`src/rtl/sort3_stream_if.sv`:
```
// +----------------------------------------------------------------------+
// | sort3_stream_if : handshake bundle for the 3-word streaming sorter    |
// | Revision: 1.0                                                        |
// +----------------------------------------------------------------------+
`default_nettype none

interface sort3_stream_if #(
    parameter int WIDTH = 8
);
    logic             in_valid;
    logic [WIDTH-1:0] in_data;
    logic             in_desc;
    logic             in_ready;
    logic             out_valid;
    logic [WIDTH-1:0] out_data;
    logic [1:0]       out_idx;
    logic             out_last;
    logic             out_ready;
    logic             busy;

    // slave is the sorter side, master is the producer/consumer side
    modport slave (
        input  in_valid, in_data, in_desc, out_ready,
        output in_ready, out_valid, out_data, out_idx, out_last, busy
    );

    modport master (
        output in_valid, in_data, in_desc, out_ready,
        input  in_ready, out_valid, out_data, out_idx, out_last, busy
    );
endinterface

`default_nettype wire

```
`src/rtl/sort3_stream.sv`:
```
// +----------------------------------------------------------------------+
// | sort3_stream : serial 3-value sorter, load / 3x compare-swap / emit   |
// | Revision: 1.0                                                        |
// +----------------------------------------------------------------------+
`default_nettype none

module sort3_stream #(
    parameter int WIDTH = 8
) (
    input  logic           clk,
    input  logic           rst_n,
    sort3_stream_if.slave  bus
);

    localparam logic [2:0] S_LOAD = 3'd0;
    localparam logic [2:0] S_CMP0 = 3'd1;
    localparam logic [2:0] S_CMP1 = 3'd2;
    localparam logic [2:0] S_CMP2 = 3'd3;
    localparam logic [2:0] S_EMIT = 3'd4;

    logic [2:0]            state_q, state_d;
    logic [1:0]            cnt_q, cnt_d;
    logic [1:0]            ecnt_q, ecnt_d;
    logic                  dir_q, dir_d;
    logic                  out_valid_q, out_valid_d;
    logic [2:0][WIDTH-1:0] val_q, val_d;
    logic [2:0][1:0]       idx_q, idx_d;

    logic [1:0]            lpos_w, rpos_w;
    logic [WIDTH-1:0]      lval_w, rval_w;
    logic                  swap_w;

    // CMP1 works on slots 1/2; CMP0 and CMP2 both work on slots 0/1
    always_comb begin
        lpos_w = (state_q == S_CMP1) ? 2'd1 : 2'd0;
        rpos_w = lpos_w + 2'd1;
        lval_w = val_q[lpos_w];
        rval_w = val_q[rpos_w];
        swap_w = dir_q ? (lval_w < rval_w) : (lval_w > rval_w);
    end

    always_comb begin
        state_d     = state_q;
        cnt_d       = cnt_q;
        ecnt_d      = ecnt_q;
        dir_d       = dir_q;
        out_valid_d = out_valid_q;
        val_d       = val_q;
        idx_d       = idx_q;
        case (state_q)
            S_LOAD: begin
                if (bus.in_valid) begin
                    val_d[cnt_q] = bus.in_data;
                    idx_d[cnt_q] = cnt_q;
                    if (cnt_q == 2'd0) begin
                        dir_d = bus.in_desc;
                    end
                    if (cnt_q == 2'd2) begin
                        cnt_d   = 2'd0;
                        state_d = S_CMP0;
                    end else begin
                        cnt_d = cnt_q + 2'd1;
                    end
                end
            end
            S_CMP0, S_CMP1, S_CMP2: begin
                if (swap_w) begin
                    val_d[lpos_w] = rval_w;
                    val_d[rpos_w] = lval_w;
                    idx_d[lpos_w] = idx_q[rpos_w];
                    idx_d[rpos_w] = idx_q[lpos_w];
                end
                if (state_q == S_CMP0) begin
                    state_d = S_CMP1;
                end else if (state_q == S_CMP1) begin
                    state_d = S_CMP2;
                end else begin
                    state_d     = S_EMIT;
                    out_valid_d = 1'b1;
                    ecnt_d      = 2'd0;
                end
            end
            S_EMIT: begin
                if (bus.out_ready) begin
                    if (ecnt_q == 2'd2) begin
                        out_valid_d = 1'b0;
                        ecnt_d      = 2'd0;
                        state_d     = S_LOAD;
                    end else begin
                        ecnt_d = ecnt_q + 2'd1;
                    end
                end
            end
            default: begin
                state_d = S_LOAD;
            end
        endcase
    end

    always_ff @(posedge clk) begin
        if (!rst_n) begin
            state_q     <= S_LOAD;
            cnt_q       <= 2'd0;
            ecnt_q      <= 2'd0;
            dir_q       <= 1'b0;
            out_valid_q <= 1'b0;
            val_q       <= '0;
            idx_q       <= '0;
        end else begin
            state_q     <= state_d;
            cnt_q       <= cnt_d;
            ecnt_q      <= ecnt_d;
            dir_q       <= dir_d;
            out_valid_q <= out_valid_d;
            val_q       <= val_d;
            idx_q       <= idx_d;
        end
    end

    // Slots are frozen during EMIT, so the output mux is stable under backpressure
    assign bus.in_ready  = (state_q == S_LOAD);
    assign bus.out_valid = out_valid_q;
    assign bus.out_data  = out_valid_q ? val_q[ecnt_q] : '0;
    assign bus.out_idx   = out_valid_q ? idx_q[ecnt_q] : 2'd0;
    assign bus.out_last  = out_valid_q && (ecnt_q == 2'd2);
    assign bus.busy      = !((state_q == S_LOAD) && (cnt_q == 2'd0));

endmodule

`default_nettype wire

```
`src/flat_wrapper.sv`:
```
// flat-port wrapper written by rule: the top's interface ports become plain ports
module sort3_stream_flat 
#(
    parameter int WIDTH = 8
)
  (clk, rst_n, bus_in_valid, bus_in_data, bus_in_desc, bus_out_ready, bus_in_ready, bus_out_valid, bus_out_data, bus_out_idx, bus_out_last, bus_busy);
  sort3_stream_if #(.WIDTH(WIDTH)) bus_i ();
  input  logic clk;
  input  logic rst_n;
  input wire logic [$bits(bus_i.in_valid)-1:0] bus_in_valid;
  input wire logic [$bits(bus_i.in_data)-1:0] bus_in_data;
  input wire logic [$bits(bus_i.in_desc)-1:0] bus_in_desc;
  input wire logic [$bits(bus_i.out_ready)-1:0] bus_out_ready;
  output wire logic [$bits(bus_i.in_ready)-1:0] bus_in_ready;
  output wire logic [$bits(bus_i.out_valid)-1:0] bus_out_valid;
  output wire logic [$bits(bus_i.out_data)-1:0] bus_out_data;
  output wire logic [$bits(bus_i.out_idx)-1:0] bus_out_idx;
  output wire logic [$bits(bus_i.out_last)-1:0] bus_out_last;
  output wire logic [$bits(bus_i.busy)-1:0] bus_busy;
  assign bus_i.in_valid = bus_in_valid;
  assign bus_i.in_data = bus_in_data;
  assign bus_i.in_desc = bus_in_desc;
  assign bus_i.out_ready = bus_out_ready;
  assign bus_in_ready = bus_i.in_ready;
  assign bus_out_valid = bus_i.out_valid;
  assign bus_out_data = bus_i.out_data;
  assign bus_out_idx = bus_i.out_idx;
  assign bus_out_last = bus_i.out_last;
  assign bus_busy = bus_i.busy;
  sort3_stream #(.WIDTH(WIDTH)) u_core (.clk(clk), .rst_n(rst_n), .bus(bus_i));
endmodule
```
`config.mk`:
```
export PLATFORM = asap7
export DESIGN_NAME = sort3_stream_flat
export DESIGN_NICKNAME = d
export VERILOG_FILES = /design/src/rtl/sort3_stream_if.sv /design/src/rtl/sort3_stream.sv /design/src/flat_wrapper.sv
export SDC_FILE = /design/constraint.sdc
export NUM_CORES = 1
export LEC_CHECK = 0
export BUFFER_PORTS_ARGS = -buffer_cell BUFx2_ASAP7_75t_R
export CORE_MARGIN = 1
export CORE_UTILIZATION = 31
export CORNER = BC
export DETAILED_ROUTE_END_ITERATION = 8
export HOLD_SLACK_MARGIN = 12.0
export PLACE_DENSITY = 0.58
export SETUP_SLACK_MARGIN = 30.0
export SYNTH_ARGS = -nofsm -noshare
export SYNTH_HDL_FRONTEND = slang
export SYNTH_SLANG_ARGS = --single-unit
```
`constraint.sdc`:
```
# times in ps, capacitances in fF
create_clock -name clk -period 320 [get_ports clk]
set_input_delay 48 -clock clk [delete_from_list [all_inputs] [get_ports clk]]
set_output_delay 48 -clock clk [all_outputs]
set_load 1 [all_outputs]
```
==> impl_metrics.csv, run 1 <==
group,metric,value,unit
cts,cts-root-buf,"BUFx4",
yosys,synth_seq_cells,39,
yosys,yosys-top-cells-area,"DFFHQNx1 (26%), OA211x2 (11%), NAND2x1 (10%)",
worst_hold_path,hp-class,"in -> reg",
critical_path,max_stage_delay,50,ps
cells_and_area,seq_area,11.4,sq um
cells_and_area,area_growth,14.5,%
floorplanning,initial_core_util,31.3,%
timing,rsz0062_at_grt,"true",
timing,slew_headroom,65.9,%
timing,maxSlewViolCount,0,
global_routing,grt_pass1_vias,3384,
yosys,synth_area,44.4,sq um
cells_and_area,final_nets,439,
global_routing,grt_overflow,0,
critical_path,critPathKind,"reg -> reg",
cts,cts.sinks,39,
critical_path,critPathRequiredTime,355,ps
cells_and_area,finish.utilization,35.9,%
floorplanning,coreArea,142,sq um
worst_hold_path,hold_start,"bus_in_desc",
yosys,synth_top_area_share,25.6,%
worst_hold_path,hold_depth,2,
power,p_per_area,11000,nW/um^2
placed_design,place_hpwl,747,um
floorplanning,rows,44,
global_routing,grt_first_pass_wirelength,1.74,mm
drt,via_per_inst,7.63,
yosys,synth_ff_type,"DFFHQNx1",
drt,avgRoutedWirePerCell,2.27,um
cells_and_area,final_area,50.9,sq um
timing,worst_pin_slew,109,ps
placed_design,place_area,47.4,sq um
timing,setup_ws,31.5,ps
critical_path,cp_slowest_cell,"DFFHQNx1",
yosys,netlist_instances,383,
cts,cts_tree,"done",
drt,drt_iter0_drc,118,
cells_and_area,drive_gt1_share,42.9,%
critical_path,r2r-end,"u_core.val_q[16]",
floorplanning,ios,27,
cts,clock_latency,44,ps
critical_path,reg2reg_from,"u_core.state_q[1]",
yosys,synth_top_cell_by_area,"DFFHQNx1",
critical_path,path_buf_inv,2,
critical_path,cp-end-kind,"flop",
cells_and_area,diodes,0,
timing,period_share,90.2,%
worst_hold_path,worstHoldEndpoint,"u_core.dir_q",
yosys,yosysSeqAreaShare,25.6,%
cts,path_clk_slew,20,ps
timing,setup_violations,0,
timing,tns,0,ps
timing,post-route-min-period,289,ps
cts,cts_htree_levels,2,
yosys,syn_nets,396,
cells_and_area,layout_common_cells,"NAND2x1 (51), OA211x2 (42), INVx1 (38), DFFHQNx1 (36), AND3x1 (31)",
critical_path,reg2reg_depth,10,
yosys,synth_cell_types,36,
cts,cts_buffer_depth,2,
job,max-cap-violations,0,
global_routing,grt_usage,7.06,%
timing,clock_skew,3.14,ps
cts,cts_buffers,5,
floorplanning,die_h,14.0,um
power,p_leak,0.0369,uW
drt,totalWireLength,1.17,mm
critical_path,cp_cell_sequence,"BUFx6f, OA211x2, OR4x1, OR5x1, AOI21x1, OA21x2, AO21x2, BUFx6f, AO221x1, AND3x2",
placed_design,gp_congestion,0.600,
placed_design,dp_slack,18.8,ps
power,finalPower,562,uW
drt,dr.pass1.iters,4,
floorplanning,die_x,14.0,um
yosys,yosysWarnings,1,
timing,finalHoldViolations,0,
floorplanning,die_area,195,sq um
cells_and_area,final_common_cell,"NAND2x1",
global_routing,grt_max_degree,42,
critical_path,critical_path.top_delay_family,"compound AO/OA/AOI/OAI gates",
drt,drc_errors,0,
critical_path,path_max_fanout,15,
yosys,synth.avg_cell_area,0.116,sq um
critical_path,crit_path_frequent_cell,"BUFx6f",
critical_path,critPathArrivalTime,324,ps
power,peakVddDrop,2.26,mV
timing,fmax,3.47,GHz
yosys,async_flop_share,0,%
placed_design,portBuffers,26,
drt,vias,3932,
run_status,outcome,"completed",
cells_and_area,multiInputGateArea,28.3,sq um
cells_and_area,fill_cells,713,
critical_path,critPathLaunchType,"flop",
drt,postRouteAntennaNets,0,
critical_path,r2r_slack,31,ps
==> layer usage <==
| layer | track usage, % | up-vias | routed length, um |
|---|---|---|---|
| M7 | 0 | - | 0 |
| M6 | 0 | 0 | 0 |
| M5 | 1.68 | 0 | 27 |
| M4 | 1.82 | 29 | 102 |
| M3 | 14.6 | 261 | 590 |
| M2 | 15.8 | 2167 | 446 |
| M1 | - | 1475 | - |
==> where the power goes <==
group | total [uW] | switching [uW] | internal (uW)
logic | 201 | 95.0 | 106
registers | 225 | 19.2 | 206
clock network | 136 | 68.7 | 67.7
total | 562 | 183 | 379
==> cell families after synthesis <==
kind of cell           share of synthesized area [%]
AND/OR/NAND/NOR                                 33.2
flip-flops                                      25.6
AO/OA/AOI/OAI                                   28.4
buffers and inverters                           11.4
XOR/XNOR                                        1.44
==> Yosys cell counts (2+ instances only) <==
master and count:
OA211x2 42, AND2x4 2, AO221x1 7, BUFx2 18
AND4x1 9, AO21x1 17, AO211x2 2, OAI21x1 4
OR4x1 9, AND4x2 5, BUFx6f 8, BUFx12f 2
AO32x1 10, AND3x1 31, XOR2x2 3, AND2x2 8
AND3x2 12, OR2x2 2, NAND2x1 51, OR3x1 20
OR5x1 2, AOI21x1 5, DFFHQNx1 39, NOR2x1 6
INVx1 39, BUFx3 2, OA21x2 19
==> worst max-delay path by stage <==
stage                       from  cells after the start          endpoint
2_1_floorplan  u_core.state_q[1]                     13  u_core.val_q[16]
3_3_place_gp   u_core.state_q[2]                     11  u_core.val_q[21]
3_5_place_dp   u_core.state_q[2]                     11  u_core.val_q[21]
4_1_cts        u_core.state_q[0]                     11  u_core.val_q[18]
5_1_grt        u_core.state_q[2]                     11  u_core.val_q[18]
6_report       u_core.state_q[1]                     10  u_core.val_q[16]
==> through the flow <==
step	std cells	hold WS (ps)
after floorplan	383	44.4
after global placement	485	46.0
after detailed placement	485	45.7
after CTS	500	23.0
after global routing	515	21.1
final	515	23.6
==> worst reg2reg max path, stage delays in order, from the launching register on <==
cell,delay [ps]
DFFHQNx1,50
BUFx6f,22
OA211x2,27
OR4x1,28
OR5x1,38
AOI21x1,17
OA21x2,22
AO21x2,22
BUFx6f,17
AO221x1,18
AND3x2,20
==> timing repair <==
item / CTS / global route
pin swaps: 2 / 11
cloned: 2 / 3
hold buffers: 0 / 0
setup buffers: 5 / 12
setup endpoints to repair: 13 / 21
gates resized for setup: 5 / 13
==> layout make-up <==
cell class                      count  share of cell area [%]
Tap cell                           88                    5.05
Multi-Input combinational cell    275                    55.7
Timing Repair Buffer               65                    11.4
Sequential cell                    39                    22.4
Clock buffer                        7                    1.69
Clock inverter                      1                   0.143
Inverter                           40                    3.53
==> sequential cells by signal (all words and copies together) (netlist names) <==
register / cells
u_core.bus.out_valid: 1
u_core.cnt_q: 2
u_core.dir_q: 1
u_core.ecnt_q: 2
u_core.idx_q: 6
u_core.state_q: 3
u_core.val_q: 24
(Power assumes the default switching activity.)
==> run 2, diff against run 1 <==
- CELL_PAD_IN_SITES_DETAIL_PLACEMENT: not set -> 0
- CELL_PAD_IN_SITES_GLOBAL_PLACEMENT: not set -> 1
- PLACE_DENSITY: 0.58 -> 0.68
==> run 2 against run 1 <==
First-iteration DRC count is 6.8% lower. Fmax is 0.26% higher. Die area stayed put. Count of clock-buffer cells in the layout stayed put. Hold slack better by 0.22 ps. Global-route usage is 0.22 points higher. Final area is 2.4% lower. Flip-flop and latch count stayed put. Routed wire length hardly changed. Critical path depth is 1 higher. Largest power group unchanged. Highest routed layer unchanged.
==> impl_metrics.csv, run 2 (synthesized netlist as in run 1, its figures left out) <==
group,metric,value,unit
cts,cts_buffer_depth,2,
floorplanning,die_x,14.0,um
cts,cts_buffers,5,
drt,avgRoutedWirePerCell,2.32,um
placed_design,portBuffers,26,
timing,finalHoldViolations,0,
job,max-cap-violations,0,
floorplanning,die_h,14.0,um
timing,rsz0062_at_grt,"false",
power,p_seq_share,40.7,%
timing,slew_headroom,66.1,%
critical_path,critPathKind,"reg -> reg",
critical_path,reg2reg_from,"u_core.state_q[0]",
timing,period_share,89.9,%
critical_path,cp_cell_sequence,"BUFx3, AND2x6, AND2x6, AO21x2, OR5x1, AOI21x1, OA21x2, AO21x2, BUFx6f, AO221x1, AND3x2",
global_routing,grt_first_pass_wirelength,1.76,mm
placed_design,gp_congestion,0.586,
global_routing,grt_overflow,0,
drt,postRouteAntennaNets,0,
cells_and_area,largest_reg_flops,24,
critical_path,critPathRequiredTime,356,ps
critical_path,cp_slowest_cell,"DFFHQNx2",
cells_and_area,reg_top3,"u_core.val_q (24), u_core.idx_q (6), u_core.state_q (3)",
critical_path,startpoint,"u_core.state_q[0]",
critical_path,reg2reg_depth,11,
worst_hold_path,hp-class,"in -> reg",
floorplanning,initial_core_util,31.3,%
cells_and_area,area_growth,11.8,%
drt,vias,3777,
power,p_sw_share,32.2,%
floorplanning,ios,27,
power,pwr-share-comb,35.6,%
global_routing,grt_pass1_vias,3360,
cts,clock_latency,43,ps
cells_and_area,seq_area,11.4,sq um
floorplanning,rows,44,
critical_path,path_max_fanout,11,
critical_path,critical_path.top_delay_family,"simple AND/OR/NAND/NOR gates",
cells_and_area,multiInputGateArea,28.5,sq um
drt,drt_iter0_drc,110,
placed_design,place_hpwl,756,um
cts,cts.sinks,39,
critical_path,r2r_slack,32,ps
cells_and_area,final_common_cell,"NAND2x1",
timing,setup_violations,0,
cts,cts_tree,"done",
timing,fmax,3.47,GHz
placed_design,place_area,46.9,sq um
cts,cts_htree_levels,2,
global_routing,grt_max_degree,42,
timing,post-route-min-period,288,ps
power,clockPowerShare,23.7,%
critical_path,critPathLaunchType,"flop",
floorplanning,coreArea,142,sq um
cells_and_area,layout_common_cells,"NAND2x1 (51), OA211x2 (42), INVx1 (39), DFFHQNx1 (36), AND3x1 (31)",
cells_and_area,fill_cells,701,
power,p_per_area,11100,nW/um^2
timing,clock_skew,2.45,ps
drt,totalWireLength,1.17,mm
floorplanning,die_area,195,sq um
timing,worst_pin_slew,109,ps
power,intPower,375,uW
cells_and_area,diodes,0,
power,peakVddDrop,2.75,mV
cells_and_area,final_nets,428,
cts,path_clk_slew,17,ps
global_routing,grt_usage,7.28,%
cells_and_area,final_area,49.7,sq um
cells_and_area,regMostFlops,"u_core.val_q",
run_status,outcome,"completed",
critical_path,cp-end-kind,"flop",
critical_path,critPathArrivalTime,324,ps
critical_path,r2r-end,"u_core.val_q[18]",
drt,drc_errors,0,
timing,tns,0,ps
power,p_sw,178,uW
drt,dr.pass1.iters,4,
power,p_leak,0.0356,uW
critical_path,worstSetupPathDepth,11,
drt,via_per_inst,7.51,
critical_path,path_buf_inv,2,
cts,cts-root-buf,"BUFx4",
timing,maxSlewViolCount,0,
cells_and_area,drive_gt1_share,41.0,%
critical_path,crit_path_end,"u_core.val_q[18]",
worst_hold_path,hold_start,"bus_in_desc",
critical_path,max_stage_delay,46,ps
run 2: how the worst min path moves through the flow:
| stage | endpoint | slack (ps) | cells after the start |
|---|---|---|---|
| finish | u_core.dir_q | 24 | 2 |
| global route | u_core.dir_q | 22 | 2 |
| CTS | u_core.dir_q | 23 | 2 |
| detailed placement | u_core.idx_q[5] | 45 | 2 |
| global placement | u_core.idx_q[5] | 46 | 2 |
| floorplan | u_core.idx_q[5] | 44 | 2 |
run 2: per-layer routing:
layer	global-route usage, %	up-vias	wire length, um	part of all wire [%]
M1	-	1453	-	-
M2	16.4	2064	454	39
M3	14.7	231	580	50
M4	1.98	29	101	8.7
M5	2.03	0	30	2.6
M6	0	0	0	0
M7	0	-	0	0
run 2: power by group through the flow:
stage	sequential, uW	clock (uW)	combinational, uW
floorplan	230	0	171
global placement	232	0	186
detailed placement	231	0	187
CTS	225	132	190
global route	226	137	205
finish	225	131	197
run 2: per-stage QoR:
stage / hold slack, ps / power, uW / worst slack [ps] / util [%] / cells
5_1_grt: 21.9 / 568 / 28.9 / 35.0 / 503
3_3_place_gp: 45.5 / 418 / 14.7 / 33.1 / 481
3_5_place_dp: 45.3 / 418 / 11.3 / 33.1 / 481
4_1_cts: 22.8 / 546 / 30.2 / 34.2 / 493
6_report: 23.8 / 553 / 32.2 / 35.0 / 503
2_1_floorplan: 44.4 / 400 / 37.9 / - / 383
run 2: worst reg2reg max path, stage delays in order (launching register included):
cell and delay [ps]:
DFFHQNx2 46, BUFx3 19, AND2x6 20, AND2x6 23, AO21x2 21, OR5x1 38, AOI21x1 16, OA21x2 23
AO21x2 21, BUFx6f 16, AO221x1 17, AND3x2 20
run 2: what timing repair did:
action | 4_1_cts | 5_1_grt
setup buffers | 3 | 8
gates cloned | 2 | 2
pin swaps | 2 | 4
resized for setup | 8 | 8
setup endpoints to repair | 25 | 22
hold buffers | 0 | 0
run 2: area by class of cell:
type	instances	area share, %
Clock buffer	7	1.73
Inverter	40	3.58
Multi-Input combinational cell	276	57.4
Sequential cell	39	23.0
Tap cell	88	5.17
Timing Repair Buffer	53	9.10
==> run 3, diff against run 2 <==
- CORE_UTILIZATION: 31 -> 47
- PLACE_DENSITY: 0.68 -> 0.91
==> run 3 against run 2 <==
Sequential share of layout area grew 0.074 points. First-iteration DRC count shrank 16%. Cell count shrank 2.8%. Worst setup slack got worse by 7.3 ps. Clock skew grew 1.8 ps. Critical endpoint is now u_core.val_q[21]. Largest power group unchanged.
==> impl_metrics.csv, run 3 (synthesized netlist as in run 1, its figures left out) <==
group,metric,value,unit
timing,tns,0,ps
cts,cts_tree,"done",
placed_design,portBuffers,26,
critical_path,cp_slowest_cell,"DFFHQNx2",
floorplanning,die_area,137,sq um
cts,clock_latency,41,ps
cells_and_area,largest_reg_flops,24,
global_routing,grt_max_degree,42,
floorplanning,initial_core_util,48.6,%
cells_and_area,drive_gt1_share,41.3,%
floorplanning,die_x,11.7,um
placed_design,place_hpwl,703,um
drt,drc_errors,0,
critical_path,critPathLaunchType,"flop",
cells_and_area,layout_common_cells,"NAND2x1 (51), OA211x2 (42), INVx1 (39), DFFHQNx1 (36), BUFx2 (33)",
cells_and_area,finish.utilization,54.2,%
cells_and_area,diodes,0,
placed_design,dp_slack,9.71,ps
timing,finalHoldViolations,0,
critical_path,critPathRequiredTime,351,ps
drt,postRouteAntennaNets,0,
floorplanning,rows,35,
drt,avgRoutedWirePerCell,2.24,um
cells_and_area,final_common_cell,"NAND2x1",
job,max-cap-violations,0,
floorplanning,coreArea,91.3,sq um
cells_and_area,reg_top3,"u_core.val_q (24), u_core.idx_q (6), u_core.state_q (3)",
cts,cts_htree_levels,2,
timing,fin_hold_ws,24.2,ps
timing,clock_skew,4.28,ps
global_routing,grt_overflow,0,
cells_and_area,final_nets,431,
power,p_leak,0.0362,uW
drt,totalWireLength,1.10,mm
timing,period_share,92.2,%
timing,setup_ws,24.9,ps
drt,dr.pass1.iters,4,
cells_and_area,area_growth,11.5,%
global_routing,grt_usage,9.63,%
global_routing,grt_first_pass_wirelength,1.69,mm
critical_path,critical_path.top_delay_family,"compound AO/OA/AOI/OAI gates",
floorplanning,ios,27,
timing,worst_pin_slew,110,ps
drt,via_per_inst,7.89,
cells_and_area,fill_cells,504,
power,p_per_area,10500,nW/um^2
cts,cts_hold_buf,0,
critical_path,critPathKind,"reg -> reg",
placed_design,dp.cells,463,
run_status,outcome,"completed",
critical_path,cp-end-kind,"flop",
cts,cts_buffers,5,
critical_path,cp_cell_sequence,"BUFx6f, NAND2x2, OA211x2, OR4x1, OR5x1, AOI21x1, OA21x2, AO21x2, BUFx6f, AO221x1, AND3x2",
timing,fmax,3.39,GHz
timing,setup_violations,0,
cells_and_area,regMostFlops,"u_core.val_q",
critical_path,crit_path_frequent_cell,"BUFx6f",
critical_path,path_max_fanout,8,
power,peakVddDrop,3.01,mV
cts,cts_buffer_depth,2,
floorplanning,die_h,11.7,um
global_routing,grt_pass1_vias,3455,
timing,slew_headroom,65.7,%
timing,maxSlewViolCount,0,
critical_path,critPathArrivalTime,327,ps
critical_path,path_buf_inv,2,
timing,post-route-min-period,295,ps
timing,rsz0062_at_grt,"true",
cells_and_area,final_cells,489,
worst_hold_path,hp-class,"in -> reg",
drt,drt_iter0_drc,92,
cts,path_clk_slew,30,ps
cts,cts-root-buf,"BUFx2",
critical_path,max_stage_delay,51,ps
drt,vias,3859,
placed_design,gp_congestion,0.586,
cts,cts.sinks,39,
[run 3: power by group]
part | switching [uW] | internal, uW | total, uW
registers | 18.8 | 205 | 224
clock network | 66.2 | 28.7 | 94.9
logic | 95.7 | 106 | 202
total | 181 | 340 | 521
[run 3: final cells by class]
cell class | count | area [sq um] | share of cell area [%]
Multi-Input combinational cell | 277 | 28.6 | 57.9
Clock inverter | 2 | 0.146 | 0.295
Timing Repair Buffer | 55 | 5.03 | 10.2
Sequential cell | 39 | 11.4 | 23.1
Clock buffer | 6 | 0.437 | 0.884
Inverter | 40 | 1.78 | 3.59
Tap cell | 70 | 2.04 | 4.12
[run 3: worst reg2reg max path: cells and delay by family, from the launching register on]
| family | cells | stage delay, ps |
|---|---|---|
| DFF | 1 | 51 |
| buffers and inverters | 2 | 33 |
| and+or+nand+nor | 4 | 95 |
| AOI/OAI and AO/OA | 5 | 106 |
[run 3: final timing paths]
path / startpoint / endpoint / slack (ps) / depth (start not counted)
setup / recovery: u_core.state_q[0] / u_core.val_q[21] / 25 / 11
hold / removal: bus_in_desc / u_core.dir_q / 24 / 2
setup reg to reg: u_core.state_q[0] / u_core.val_q[21] / 25 / 11
hold reg to reg: u_core.idx_q[3] / u_core.idx_q[1] / 47 / 2
[run 3: routing by layer]
layer  wire [um]  vias to the layer above  global-route usage [%]
M4           135                       35                    2.41
M2           390                     2059                    21.9
M7             0                        -                       0
M5            24                        0                    1.98
M3           545                      304                    20.2
M1             -                     1461                       -
M6             0                        0                       0
[run 3: what timing repair did]
| item | in CTS | in global routing |
|---|---|---|
| endpoints found under the setup margin | 29 | 23 |
| gates resized for setup | 9 | 9 |
| gates cloned | 4 | 1 |
| setup buffers | 8 | 5 |
| pin swaps | 4 | 9 |
| hold endpoints to repair | 0 | 0 |
[run 3: stage by stage]
stage	power [uW]	instance area, sq um
after CTS	510	48.6
after detailed placement	416	46.4
after floorplan	400	44.4
after global routing	535	49.5
final	521	49.5
after global placement	415	46.4
